[src/rtl/iob2axi_burst_split_if.sv]
// iob2axi_burst_split_if: host request/status and burst-engine handshake for the burst splitter
interface iob2axi_burst_split_if #(
  parameter int AXI_ADDR_W  = 32,
  parameter int AXI_LEN_W   = 8,
  parameter int TOTAL_LEN_W = 16
) ();
  logic                   start;
  logic                   direction;
  logic [AXI_ADDR_W-1:0]  addr;
  logic [TOTAL_LEN_W-1:0] length;
  logic                   busy;
  logic                   done;
  logic                   error;
  logic                   b_run;
  logic                   b_direction;
  logic [AXI_ADDR_W-1:0]  b_addr;
  logic [AXI_LEN_W-1:0]   b_len;
  logic                   b_ready;
  logic                   b_error;
  modport slave (
    input  start, direction, addr, length, b_ready, b_error,
    output busy, done, error, b_run, b_direction, b_addr, b_len
  );
  modport master (
    output start, direction, addr, length, b_ready, b_error,
    input  busy, done, error, b_run, b_direction, b_addr, b_len
  );
endinterface

[src/rtl/iob2axi_burst_split.sv]
// iob2axi_burst_split: splits a beat-counted transfer into AXI bursts that never cross 4 KB
module iob2axi_burst_split #(
  parameter int AXI_ADDR_W  = 32,
  parameter int AXI_DATA_W  = 32,
  parameter int AXI_LEN_W   = 8,
  parameter int TOTAL_LEN_W = 16
) (
  input logic clk,
  input logic rst,
  iob2axi_burst_split_if.slave bus
);
  localparam int BYTES = AXI_DATA_W / 8;
  localparam int OFF_W = $clog2(BYTES);
  localparam int BLW   = AXI_LEN_W + 1;
  typedef enum logic [2:0] {IDLE, CALC, ISSUE, WAIT, DONE} state_t;
  state_t                 state, state_n;
  logic [AXI_ADDR_W-1:0]  cur_addr, issue_addr;
  logic [TOTAL_LEN_W-1:0] remaining;
  logic [AXI_LEN_W-1:0]   issue_len;
  logic [BLW-1:0]         burst;
  logic                   wait_first, error, issue_dir;
  logic                   bad_start, complete, last;
  logic [12:0]            beats_4k;
  logic [31:0]            burst_c;
  assign bad_start = bus.length == '0 || bus.addr[OFF_W-1:0] != '0;
  assign beats_4k  = (13'd4096 - {1'b0, cur_addr[11:0]}) >> OFF_W;
  // the engine may still show b_ready in the first WAIT cycle, so completion waits one cycle
  assign complete  = state == WAIT && !wait_first && bus.b_ready;
  assign last      = 32'(remaining) == 32'(burst);
  always_comb begin
    burst_c = 32'(remaining);
    burst_c = burst_c > (32'd1 << AXI_LEN_W) ? (32'd1 << AXI_LEN_W) : burst_c;
    burst_c = burst_c > 32'(beats_4k) ? 32'(beats_4k) : burst_c;
  end
  always_comb begin
    state_n = state;
    case (state)
      IDLE:    state_n = bus.start ? (bad_start ? DONE : CALC) : IDLE;
      CALC:    state_n = ISSUE;
      ISSUE:   state_n = bus.b_ready ? WAIT : ISSUE;
      WAIT:    state_n = complete ? (bus.b_error || last ? DONE : CALC) : WAIT;
      DONE:    state_n = IDLE;
      default: state_n = IDLE;
    endcase
  end
  always_ff @(posedge clk or posedge rst) begin
    if (rst) begin
      state      <= IDLE;
      cur_addr   <= '0;
      remaining  <= '0;
      burst      <= '0;
      wait_first <= 1'b0;
      error      <= 1'b0;
      issue_addr <= '0;
      issue_len  <= '0;
      issue_dir  <= 1'b0;
    end else begin
      state      <= state_n;
      wait_first <= state == ISSUE;
      if (state == IDLE && bus.start) begin
        if (bad_start) begin
          error <= 1'b1;
        end else begin
          cur_addr  <= bus.addr;
          remaining <= bus.length;
          issue_dir <= bus.direction;
          error     <= 1'b0;
        end
      end
      if (state == CALC) begin
        burst      <= BLW'(burst_c);
        issue_addr <= cur_addr;
        issue_len  <= AXI_LEN_W'(burst_c - 32'd1);
      end
      if (complete) begin
        if (bus.b_error) begin
          error <= 1'b1;
        end else begin
          cur_addr  <= cur_addr + AXI_ADDR_W'(32'(burst) * BYTES);
          remaining <= remaining - TOTAL_LEN_W'(burst);
        end
      end
    end
  end
  assign bus.busy        = state != IDLE;
  assign bus.done        = state == DONE;
  assign bus.error       = error;
  assign bus.b_run       = state == ISSUE && bus.b_ready;
  assign bus.b_direction = issue_dir;
  assign bus.b_addr      = issue_addr;
  assign bus.b_len       = issue_len;
endmodule

[src/flat_wrapper.sv]
// flat-port wrapper written by rule: the top's interface ports become plain ports
module iob2axi_burst_split_flat 
#(
  parameter int AXI_ADDR_W  = 32,
  parameter int AXI_DATA_W  = 32,
  parameter int AXI_LEN_W   = 8,
  parameter int TOTAL_LEN_W = 16
)
  (clk, rst, bus_start, bus_direction, bus_addr, bus_length, bus_b_ready, bus_b_error, bus_busy, bus_done, bus_error, bus_b_run, bus_b_direction, bus_b_addr, bus_b_len);
  iob2axi_burst_split_if #(.AXI_ADDR_W(AXI_ADDR_W), .AXI_LEN_W(AXI_LEN_W), .TOTAL_LEN_W(TOTAL_LEN_W)) bus_i ();
  input logic clk;
  input logic rst;
  input wire logic [$bits(bus_i.start)-1:0] bus_start;
  input wire logic [$bits(bus_i.direction)-1:0] bus_direction;
  input wire logic [$bits(bus_i.addr)-1:0] bus_addr;
  input wire logic [$bits(bus_i.length)-1:0] bus_length;
  input wire logic [$bits(bus_i.b_ready)-1:0] bus_b_ready;
  input wire logic [$bits(bus_i.b_error)-1:0] bus_b_error;
  output wire logic [$bits(bus_i.busy)-1:0] bus_busy;
  output wire logic [$bits(bus_i.done)-1:0] bus_done;
  output wire logic [$bits(bus_i.error)-1:0] bus_error;
  output wire logic [$bits(bus_i.b_run)-1:0] bus_b_run;
  output wire logic [$bits(bus_i.b_direction)-1:0] bus_b_direction;
  output wire logic [$bits(bus_i.b_addr)-1:0] bus_b_addr;
  output wire logic [$bits(bus_i.b_len)-1:0] bus_b_len;
  assign bus_i.start = bus_start;
  assign bus_i.direction = bus_direction;
  assign bus_i.addr = bus_addr;
  assign bus_i.length = bus_length;
  assign bus_i.b_ready = bus_b_ready;
  assign bus_i.b_error = bus_b_error;
  assign bus_busy = bus_i.busy;
  assign bus_done = bus_i.done;
  assign bus_error = bus_i.error;
  assign bus_b_run = bus_i.b_run;
  assign bus_b_direction = bus_i.b_direction;
  assign bus_b_addr = bus_i.b_addr;
  assign bus_b_len = bus_i.b_len;
  iob2axi_burst_split #(.AXI_ADDR_W(AXI_ADDR_W), .AXI_DATA_W(AXI_DATA_W), .AXI_LEN_W(AXI_LEN_W), .TOTAL_LEN_W(TOTAL_LEN_W)) u_core (.clk(clk), .rst(rst), .bus(bus_i));
endmodule
[config.mk]
export PLATFORM = asap7
export DESIGN_NAME = iob2axi_burst_split_flat
export DESIGN_NICKNAME = d
export VERILOG_FILES = /design/src/rtl/iob2axi_burst_split_if.sv /design/src/rtl/iob2axi_burst_split.sv /design/src/flat_wrapper.sv
export SDC_FILE = /design/constraint.sdc
export NUM_CORES = 1
export LEC_CHECK = 0
export BUFFER_PORTS_ARGS = -buffer_cell BUFx2_ASAP7_75t_R
export CAP_MARGIN = 20
export CORE_AREA = 0.8 0.8 14.8 15
export CORNER = BC
export DETAILED_ROUTE_END_ITERATION = 8
export DIE_AREA = 0 0 15.6 15.8
export MAX_ROUTING_LAYER = M5
export PLACE_DENSITY = 0.71
export SYNTH_ARGS = -nofsm -noshare
export SYNTH_HDL_FRONTEND = slang
export SYNTH_SLANG_ARGS = --single-unit
[constraint.sdc]
# times in ps, capacitances in fF
create_clock -name clk -period 595 [get_ports clk]
set_clock_uncertainty 15 [all_clocks]
set_input_delay 59.5 -clock clk [delete_from_list [all_inputs] [get_ports clk]]
set_output_delay 59.5 -clock clk [all_outputs]
set_load 2 [all_outputs]
# ---- Word level (Yosys, flattened, before mapping)
# Index checks and enable logic that the tools add are counted.
# W data, S select, Z words.
dict set report classes {
  addsub 4
  n_mul 0
  n_div 0
  n_lt_le_gt_ge 2
  eq_ne 5
  shift 0
  mux 20
  bitwise 1
  reduce_logical 12
}
# operator count
set ops {}
lappend ops {{$mux W32} 4}
lappend ops {{$mux W16} 5}
lappend ops {{$add A32 B11 Y32} 1}
lappend ops {{$eq A16 B9 Y1} 1}
lappend ops {{$gt A16 B11 Y1} 1}
lappend ops {{$gt A16 B9 Y1 const B} 1}
lappend ops {{$logic_not A16 Y1} 1}
lappend ops {{$sub A16 B9 Y16} 1}
lappend ops {{$sub A13 B12 Y13 const A} 1}
lappend ops {{$mux W3} 4}
lappend ops {{$pmux W3 S4} 1}
lappend ops {{$mux W9} 1}
lappend ops {{$sub A8 B1 Y8 const B} 1}
lappend ops {{$eq A3 B2 Y1 const B} 2}
lappend ops {{$mux W1} 5}
lappend ops {{$logic_and A1 B1 Y1} 4}
lappend ops {{$eq A3 B1 Y1 const B} 1}
lappend ops {{$eq A3 B3 Y1 const B} 1}
lappend ops {{$logic_not A3 Y1} 1}
lappend ops {{$reduce_bool A3 Y1} 1}
lappend ops {{$logic_or A1 B1 Y1} 2}
lappend ops {{$reduce_and A2 Y1} 1}
lappend ops {{$reduce_bool A2 Y1} 1}
lappend ops {{$logic_not A1 Y1} 1}
lappend ops {{$not A1 Y1} 1}
dict set report word_totals {
  reg_bits 103
  latch_bits 0
  ramBits 0
  rom_bits 0
  in_bits 54
  output_inout_bits 45
  elab_cells 53
  n_memories 0
}

# ---- Depth between registers and ports, before layout
# Gate-level depths: netlist of the first run.
dict set report depth {
  word_depth 6
  depth_mapped 21
  mapped_depth_nobuf 20
}

# ---- Least setup slack after synthesis of the first run
# OpenSTA, ideal clock, no wires.
dict set report synth_timing {
  path_type {register -> register}
  startpoint {register u_core.cur_addr[2]}
  endpoint {register u_core.cur_addr[31]}
  arrival_ps 536.1
  required_time_ps 574.3
  slack_ps 38.1
  stages_incl_launch_ff 22
  path_buffers 1
  cell_sequence {DFFASRHQNx1 > BUFx2 > NOR2x1 > FAx1 > MAJx2 > MAJx2 > MAJx2 > MAJx2 > MAJx2 > MAJx2 > INVx1 > FAx1 > OR4x1 > OR4x1 > OR3x1 > OR4x1 > OR3x1 > OR5x1 > OR3x1 > OR2x2 > AO21x1 > AO221x1}
}
dict set report synth_via {
  elab_chain_len 3
}
# item line
set synth_lines {}
lappend synth_lines {{start, declared} iob2axi_burst_split.sv:17} ;# logic [AXI_ADDR_W-1:0] cur_addr, issue_addr;
lappend synth_lines {{start signal, assigned} iob2axi_burst_split.sv:64} ;# cur_addr <= bus.addr;
lappend synth_lines {{start signal, assigned} iob2axi_burst_split.sv:79} ;# cur_addr <= cur_addr + AXI_ADDR_W'(32'(burst) * BYTES);
lappend synth_lines {{$add A32 B11 Y32} iob2axi_burst_split.sv:79}
lappend synth_lines {{$mux W32} iob2axi_burst_split.sv:76} ;# if (bus.b_error) begin
lappend synth_lines {{$mux W32} iob2axi_burst_split.sv:75} ;# if (complete) begin
# No other way between the ends.
# A chain may end at the register's enable or synchronous reset.

# ---- Worst setup path in the final report of the first run
dict set report layout_timing {
  startpoint {register u_core.cur_addr[3]}
  endpoint {register u_core.cur_addr[31]}
}
# Same word-level chain as after synthesis.

==> flow_summary.toml, run 1 <==
[critical_path]
reg2reg_depth = 20
end_kind = "register"
path_max_fanout = 5
cp_data_arrival_time_ps = 611
timing.rr.end = "u_core.cur_addr[31]"
start_kind = "register"
worstPathRequired_ps = 628
r2r_start = "u_core.cur_addr[3]"
r2r_setup_slack_ps = 17
crit_type = "reg -> reg"

[synthesis]
ys_ff_latch = 103
syn_area_per_cell_um2 = 0.138
synth_cells = 699
ys_warn_count = 1
ys_seq_area_share_pct = 40.6
synth.distinct_cells = 35
synthesis.area_um2 = 96.1

[routing]
drt-total-wl_um = 2030
drc_errors = 0
wl_per_cell_um = 2.05
final_antenna_net_count = 0
drt_pass1_iterations = 4
drt_iter0_markers = 227
vias = 7175
vias_per_cell = 7.25

[final_layout]
n_fill_cell = 1090
fin_nets = 943
drive_gt1_share_pct = 32.7
layout.cells.non_filler = 990
post-route-cell-area_um2 = 111
syn_to_final_growth_pct = 15.7
layout_commonest_cell = "INVx1"
post-route-util_pct = 56.7
regArea_um2 = 39.0
multi_input_area_um2 = 49.3
mostFrequentLayoutCells = "INVx1, DFFASRHQNx1, TIEHIx1, BUFx2, AO21x1"
antennaDiodeCount = 0

[power_and_ir_drop]
irDropWorstVdd_mv = 3.31
p_per_area_nw_per_um2 = 14400
p_leak_uw = 0.0590
p_total_uw = 1610

[place]
numPlacedInstances = 968
place_hpwl_um = 1450
portBuffers = 98
place_area_um2 = 108
gp_congestion = 0.668

[cts]
clk_latency_ps = 51
clk_path_buf_depth = 2
cts_inserted_buffers = 9
root_buffer = "BUFx4"
clk_transition_reported_paths_ps = 24
cts_tree = "done"
h-tree-depth = 3
clock_sinks = 103

[timing]
finalSetupTns_ps = 0
max_slew_margin_pct = 39.1
worst_slew_pin_slew_ps = 195
setup_violations = 0
fin_crit_sh_pct = 97.2
clock.fmax_mhz = 1730
rsz0062_at_grt = "no"
period_minus_slack_ps = 578
slew_viol_final = 0
hold_viol = 0

[die]
row_count = 52
die_w_um = 15.6
die_area_um2 = 246
io_pins = 99
die_y_um = 15.8
start_util_pct = 49.0
core_um2 = 196

[worst_hold_path]
hp-class = "in -> reg"
hold_end = "u_core.cur_addr[22]"
min_from = "bus_addr[22]"
whs_path_depth = 2

[grt]
grt_pass1_vias = 6337
grt.overflow.total = 0
track_usage_pct = 13.2
grt_max_degree = 73
grt_pass1_wl_um = 3190

[run]
drv_cap = 0

[status]
status = "complete, no violations"
critical path, stage by stage (launching register included):
cell,delay [ps]
DFFASRHQNx1,51
INVx1,20
FAx1,23
MAJx2,25
MAJx2,21
MAJx2,21
MAJx2,22
MAJx2,21
MAJx2,19
INVx1,10
FAx1,27
OR4x1,40
OR4x1,35
OR3x1,31
OR4x1,35
OR3x1,29
OR5x1,44
OR3x1,29
OR2x2,20
AO21x1,14
AO221x1,20
through the flow:
stage          setup slack, ps  hold slack (ps)
2_1_floorplan             38.1             22.2
3_3_place_gp              19.7             23.3
3_5_place_dp              12.6             23.6
4_1_cts                   10.7             1.28
5_1_grt                   1.41            0.635
6_report                  16.9             3.78
synthesized netlist by cell type (all sizes together):
master | number | area [um2]
XNOR2 | 30 | 4.81
MAJ | 16 | 2.10
XOR2 | 7 | 1.12
AOI211 | 1 | 0.175
TIEHI | 1 | 0.0437
OA21 | 44 | 4.49
AOI22 | 1 | 0.146
OR4 | 8 | 0.816
AO222 | 2 | 0.350
OA31 | 4 | 0.875
AOI21 | 14 | 1.63
OR5 | 4 | 0.467
AO211 | 2 | 0.467
AO21 | 63 | 5.51
NOR2 | 31 | 2.71
INV | 106 | 4.64
AND5 | 2 | 0.233
AO31 | 2 | 0.467
AOI221 | 1 | 0.204
OR3 | 15 | 1.31
AO221 | 13 | 1.90
DFFASRHQN | 103 | 39.0
OA222 | 6 | 1.05
OA211 | 19 | 2.22
OR2 | 10 | 0.875
AO32 | 17 | 1.98
AND2 | 18 | 1.57
FA | 8 | 1.63
BUF | 42 | 3.13
AND3 | 24 | 2.10
AND4 | 15 | 1.53
OAI22 | 1 | 0.146
OAI21 | 12 | 1.40
NAND2 | 57 | 4.99
final cells by class:
type                    count  share of cell area, %
well taps                 104                   2.73
tie cells                 103                   4.05
inverters                 106                   4.19
repair buffers            111                   7.82
flip-flops and latches    103                   35.1
multi-input cells         447                   44.3
clock buffers              11                   1.19
clock inverters             5                  0.616
worst max-delay path by stage:
stage	endpoint	slack [ps]	startpoint	depth (start not counted)
after global routing	u_core.cur_addr[31]	1	u_core.cur_addr[3]	20
after floorplan	u_core.cur_addr[31]	38	u_core.cur_addr[2]	21
after global placement	u_core.cur_addr[31]	20	u_core.cur_addr[3]	20
final	u_core.cur_addr[31]	17	u_core.cur_addr[3]	20
after detailed placement	u_core.cur_addr[31]	13	u_core.burst[1]	20
after CTS	u_core.cur_addr[31]	11	u_core.burst[1]	20
flip-flops by register name, indices dropped and copies added, names as in the netlist:
register	flops
u_core.bus.b_direction	1
u_core.wait_first	1
u_core.bus.error	1
u_core.state	3
u_core.cur_addr	32
u_core.bus.b_addr	32
u_core.burst	9
u_core.remaining	16
u_core.bus.b_len	8
where the power goes:
group | total (uW) | switching (uW) | internal, uW
registers | 569 | 133 | 436
logic | 880 | 421 | 459
clock network | 158 | 95.9 | 61.8
layer usage:
layer  vias to the layer above  track usage, %  routed length (um)
M1                        2633               -                   -
M2                        3988            25.5                 805
M3                         488            19.4                 947
M4                          66            1.77                 206
M5                           0            3.05                  68
M6                           0               -                   0
M7                           -               -                   0
logic make-up after synthesis:
logic type | after synthesis | synth area share [%]
compound gates | 202 | 23.9
simple gates | 184 | 17.3
buf+inv | 148 | 8.08
flops | 103 | 40.6
xor+xnor | 37 | 6.17
fa+ha+maj | 24 | 3.88
other cells | 1 | 0.0455
what timing repair did:
action / 4_1_cts / 5_1_grt
endpoints found under the hold margin: 0 / 2
setup buffers: 0 / 1
hold buffers: 0 / 3
setup endpoints to repair: 0 / 1
gates resized for setup: 0 / 1
Power figures use the tool's default switching activity.
==> run 2: changes to the inputs <==
REMOVE_ABC_BUFFERS = 1   (was unset)
==> flow_summary.toml, run 2 (synthesis results as in run 1) <==
[cts]
hold_buffers = 0
cts_inserted_buffers = 9
h-tree-depth = 3
cts_tree = "done"
cts-resized-gates = 0
clock_sinks = 103
clk_transition_reported_paths_ps = 26
root_buffer = "BUFx4"
clk_path_buf_depth = 2
clk_latency_ps = 51
postCtsSetupBuffers = 0

[die]
core_um2 = 196
die_y_um = 15.8
start_util_pct = 49.0
die_area_um2 = 246
row_count = 52
die_w_um = 15.6
io_pins = 99

[power_and_ir_drop]
p_total_uw = 1600
p_leak_uw = 0.0585
p_per_area_nw_per_um2 = 14500
irDropWorstVdd_mv = 2.87

[critical_path]
start_kind = "register"
r2r_start = "u_core.burst[0]"
timing.rr.end = "u_core.cur_addr[31]"
cp_data_arrival_time_ps = 614
r2r_setup_slack_ps = 15
worstPathRequired_ps = 629
crit_type = "reg -> reg"
end_kind = "register"
reg2reg_depth = 20
path_max_fanout = 5

[timing]
whs_ps = 3.77
rsz0062_at_grt = "no"
fin_crit_sh_pct = 97.4
max_slew_margin_pct = 40.3
setup_violations = 0
clock.fmax_mhz = 1720
period_minus_slack_ps = 580
slew_viol_final = 0
worst_slew_pin_slew_ps = 191
finalSetupTns_ps = 0
hold_viol = 0

[worst_hold_path]
hp-class = "in -> reg"
min_from = "bus_addr[25]"
hold_end = "u_core.cur_addr[25]"
whs_path_depth = 2

[status]
status = "complete, no violations"

[final_layout]
mostFrequentLayoutCells = "INVx1, DFFASRHQNx1, TIEHIx1, BUFx2, AO21x1"
n_fill_cell = 1056
layout.cells.non_filler = 985
fin_nets = 938
drive_gt1_share_pct = 32.2
layout_commonest_cell = "INVx1"
syn_to_final_growth_pct = 15.3
antennaDiodeCount = 0

[grt]
grt_pass1_wl_um = 3250
grt_pass1_vias = 6414
grt.overflow.total = 0
grt_max_degree = 71
track_usage_pct = 13.5

[place]
portBuffers = 98
place_hpwl_um = 1480
numPlacedInstances = 967
gp_congestion = 0.680

[routing]
drt-total-wl_um = 2090
drc_errors = 0
wl_per_cell_um = 2.12
final_antenna_net_count = 0
drt_pass1_iterations = 4
drt_iter0_markers = 257
vias_per_cell = 7.28
vias = 7171

[run]
drv_cap = 0
## run 2: changes by cell type in the layout (fill, tap and decap cells not counted), sizes merged
cell | before | now
BUF | 122 | 116
CKINVDC | 1 | 2
## run 2: final cells by class
cell class | count | area, um2 | share of cell area [%]
flip-flops and latches | 103 | 39.0 | 35.2
tie cells | 103 | 4.51 | 4.07
clock buffers | 10 | 1.15 | 1.04
multi-input cells | 447 | 49.3 | 44.5
clock inverters | 6 | 1.06 | 0.961
inverters | 106 | 4.65 | 4.20
repair buffers | 106 | 8.06 | 7.28
well taps | 104 | 3.03 | 2.74
## run 2: critical path: stages, from the launching register on
cell and delay, ps:
DFFASRHQNx1 60, NOR2x1 16, FAx1 25, MAJx2 28, MAJx2 23, MAJx2 21, MAJx2 22, MAJx2 21
MAJx2 19, INVx1 9, FAx1 18, OR4x1 38, OR4x1 35, OR3x1 32, OR4x1 34, OR3x1 30
OR5x1 44, OR3x1 29, OR2x2 20, AO21x1 14, AO221x1 20
## run 2: worst max path at each step
stage / start / endpoint / slack [ps] / cells after the start
5_1_grt: u_core.cur_addr[3] / u_core.cur_addr[31] / 4 / 20
2_1_floorplan: u_core.cur_addr[2] / u_core.cur_addr[31] / 33 / 20
6_report: u_core.burst[0] / u_core.cur_addr[31] / 15 / 20
3_5_place_dp: u_core.burst[1] / u_core.cur_addr[31] / 23 / 20
4_1_cts: u_core.burst[0] / u_core.cur_addr[31] / 20 / 20
3_3_place_gp: u_core.cur_addr[3] / u_core.cur_addr[31] / 29 / 20
## run 2: metrics by stage
step	utilization (%)	setup WS, ps	cell area (um2)
after floorplan	-	32.9	97.5
after global placement	55.1	28.9	108
after detailed placement	55.1	23.3	108
after CTS	56.2	19.6	110
after global routing	56.4	3.55	111
final	56.4	15.3	111
## run 2: power by group
part	internal, uW	switching, uW	total [uW]
clock	57.8	103	161
combinational	455	415	870
sequential	436	137	572
## run 2: layer usage
metal	vias up	GRT usage (%)	wire [um]
M2	4011	24.2	782
M3	469	21.5	1030
M5	0	2.71	66
M7	-	-	0
M4	68	2.09	204
M6	0	-	0
M1	2623	-	-
==> run 3: changes to the inputs <==
CELL_PAD_IN_SITES_DETAIL_PLACEMENT = 1   (was unset)
CELL_PAD_IN_SITES_GLOBAL_PLACEMENT = 2   (was unset)
CORE_AREA = 0.8 0.8 16.7 16.9   (was 0.8 0.8 14.8 15)
DIE_AREA = 0 0 17.5 17.7   (was 0 0 15.6 15.8)
PLACE_DENSITY = unset   (was 0.71)
PLACE_DENSITY_LB_ADDON = 0.1   (was unset)
==> flow_summary.toml, run 3 (synthesis results as in run 1) <==
[timing]
setup_violations = 0
slew_viol_final = 0
period_minus_slack_ps = 578
finalSetupTns_ps = 0
worst_slew_pin_slew_ps = 201
hold_viol = 0
fin_crit_sh_pct = 97.2
rsz0062_at_grt = "no"
max_slew_margin_pct = 37.1
whs_ps = 3.60
clock.fmax_mhz = 1730

[grt]
grt_pass1_vias = 6902
grt_max_degree = 86
grt_pass1_wl_um = 3630
grt.overflow.total = 0
track_usage_pct = 12.0

[routing]
vias = 7175
vias_per_cell = 7.16
final_antenna_net_count = 0
dr_wl_m4_um = 141
wl_per_cell_um = 2.35
wl_m3_um = 1230
drt_pass1_iterations = 4
drc_errors = 0
routedLengthm2_um = 913
drt_iter0_markers = 179
drt-total-wl_um = 2360

[die]
die_y_um = 17.7
die_w_um = 17.5
die_area_um2 = 310
row_count = 59
io_pins = 99
core_um2 = 253
start_util_pct = 38.0

[critical_path]
cp_data_arrival_time_ps = 614
slowest_stage = "DFFASRHQNx1"
critPathCapture = "u_core.cur_addr[31]"
critPathLaunch = "u_core.cur_addr[3]"
timing.rr.end = "u_core.cur_addr[31]"
crit_path_max_incr_delay_ps = 51
cp_top_family = "simple AND/OR/NAND/NOR gates"
reg2reg_depth = 20
path_max_fanout = 5
r2r_setup_slack_ps = 17
worstPathRequired_ps = 631
critical_path_buf_inv_count = 2
crit_cells = 20
crit_chain = "INVx1 -> FAx1 -> MAJx2 -> MAJx2 -> MAJx2 -> MAJx2 -> MAJx2 -> MAJx2 -> INVx1 -> FAx1 -> OR4x1 -> OR4x1 -> OR3x1 -> OR4x1 -> OR3x1 -> OR5x1 -> OR3x1 -> OR2x2 -> AO21x1 -> AO221x1"
crit_type = "reg -> reg"
cp_common_cell = "MAJx2"
end_kind = "register"
r2r_start = "u_core.cur_addr[3]"
start_kind = "register"

[cts]
clock_sinks = 103
root_buffer = "BUFx4"
cts_inserted_buffers = 9
h-tree-depth = 3
postCtsSetupBuffers = 0
clk_transition_reported_paths_ps = 24
cts_tree = "done"
clk_path_buf_depth = 2
clk_latency_ps = 52

[final_layout]
drive_gt1_share_pct = 32.5
regArea_um2 = 39.0
post-route-util_pct = 43.9
n_fill_cell = 1677
layout_commonest_cell = "INVx1"
mostFrequentLayoutCells = "INVx1, DFFASRHQNx1, TIEHIx1, BUFx2, AO21x1"
fin_nets = 941
post-route-cell-area_um2 = 111
antennaDiodeCount = 0
syn_to_final_growth_pct = 15.4
multi_input_area_um2 = 49.3

[power_and_ir_drop]
p_per_area_nw_per_um2 = 14500
p_leak_uw = 0.0583
irDropWorstVdd_mv = 3.51

[run]
drv_cap = 0

[place]
place_hpwl_um = 1680
place_area_um2 = 109
portBuffers = 98
gp_congestion = 0.677

[status]
status = "complete, no violations"

[worst_hold_path]
hp-class = "in -> reg"
-- run 3: area by class of cell --
cell class	instances	area share [%]
Clock buffer	11	1.10
Clock inverter	5	0.604
Inverter	106	4.19
Multi-Input combinational cell	447	44.4
Sequential cell	103	35.2
Tap cell	118	3.10
Tie cell	103	4.06
Timing Repair Buffer	109	7.32
-- run 3: metal layers --
metal	part of all wire (%)	vias up	track usage (%)
M3	52	345	19.9
M2	39	4119	20.9
M6	0	0	-
M4	6.0	82	1.37
M5	3.1	0	2.45
M7	0	-	-
M1	-	2629	-
-- run 3: repair_timing --
| action | CTS | global route |
|---|---|---|
| hold endpoints to repair | 2 | 2 |
| hold buffers | 1 | 2 |
| gates resized for setup | 0 | 0 |
-- run 3: through the flow --
| step | setup slack [ps] | std cells | total power (uW) |
|---|---|---|---|
| 2_1_floorplan | 32.9 | 759 | 1310 |
| 3_3_place_gp | 26.6 | 983 | 1460 |
| 3_5_place_dp | 19.7 | 983 | 1470 |
| 4_1_cts | 16.7 | 1000 | 1620 |
| 5_1_grt | 1.13 | 1002 | 1670 |
| 6_report | 16.7 | 1002 | 1610 |
-- run 3: power breakdown --
group | switching [uW] | total (uW) | internal, uW | leakage, uW
logic | 425 | 884 | 459 | 0.0448
registers | 136 | 572 | 436 | 0.0122
clock network | 97.8 | 154 | 56.1 | 0.00131
total | 658 | 1610 | 951 | 0.0583
-- run 3: worst min-delay path by stage --
stage	start	endpoint	slack (ps)	depth (start not counted)
after detailed placement	u_core.bus.b_len[5]	u_core.bus.b_len[5]	24	1
after CTS	bus_addr[24]	u_core.cur_addr[24]	0.8	2
after global placement	u_core.bus.b_len[5]	u_core.bus.b_len[5]	24	1
final	bus_addr[9]	u_core.cur_addr[9]	4	2
after floorplan	u_core.bus.b_len[5]	u_core.bus.b_len[5]	22	1
after global routing	bus_addr[9]	u_core.cur_addr[9]	0.5	2
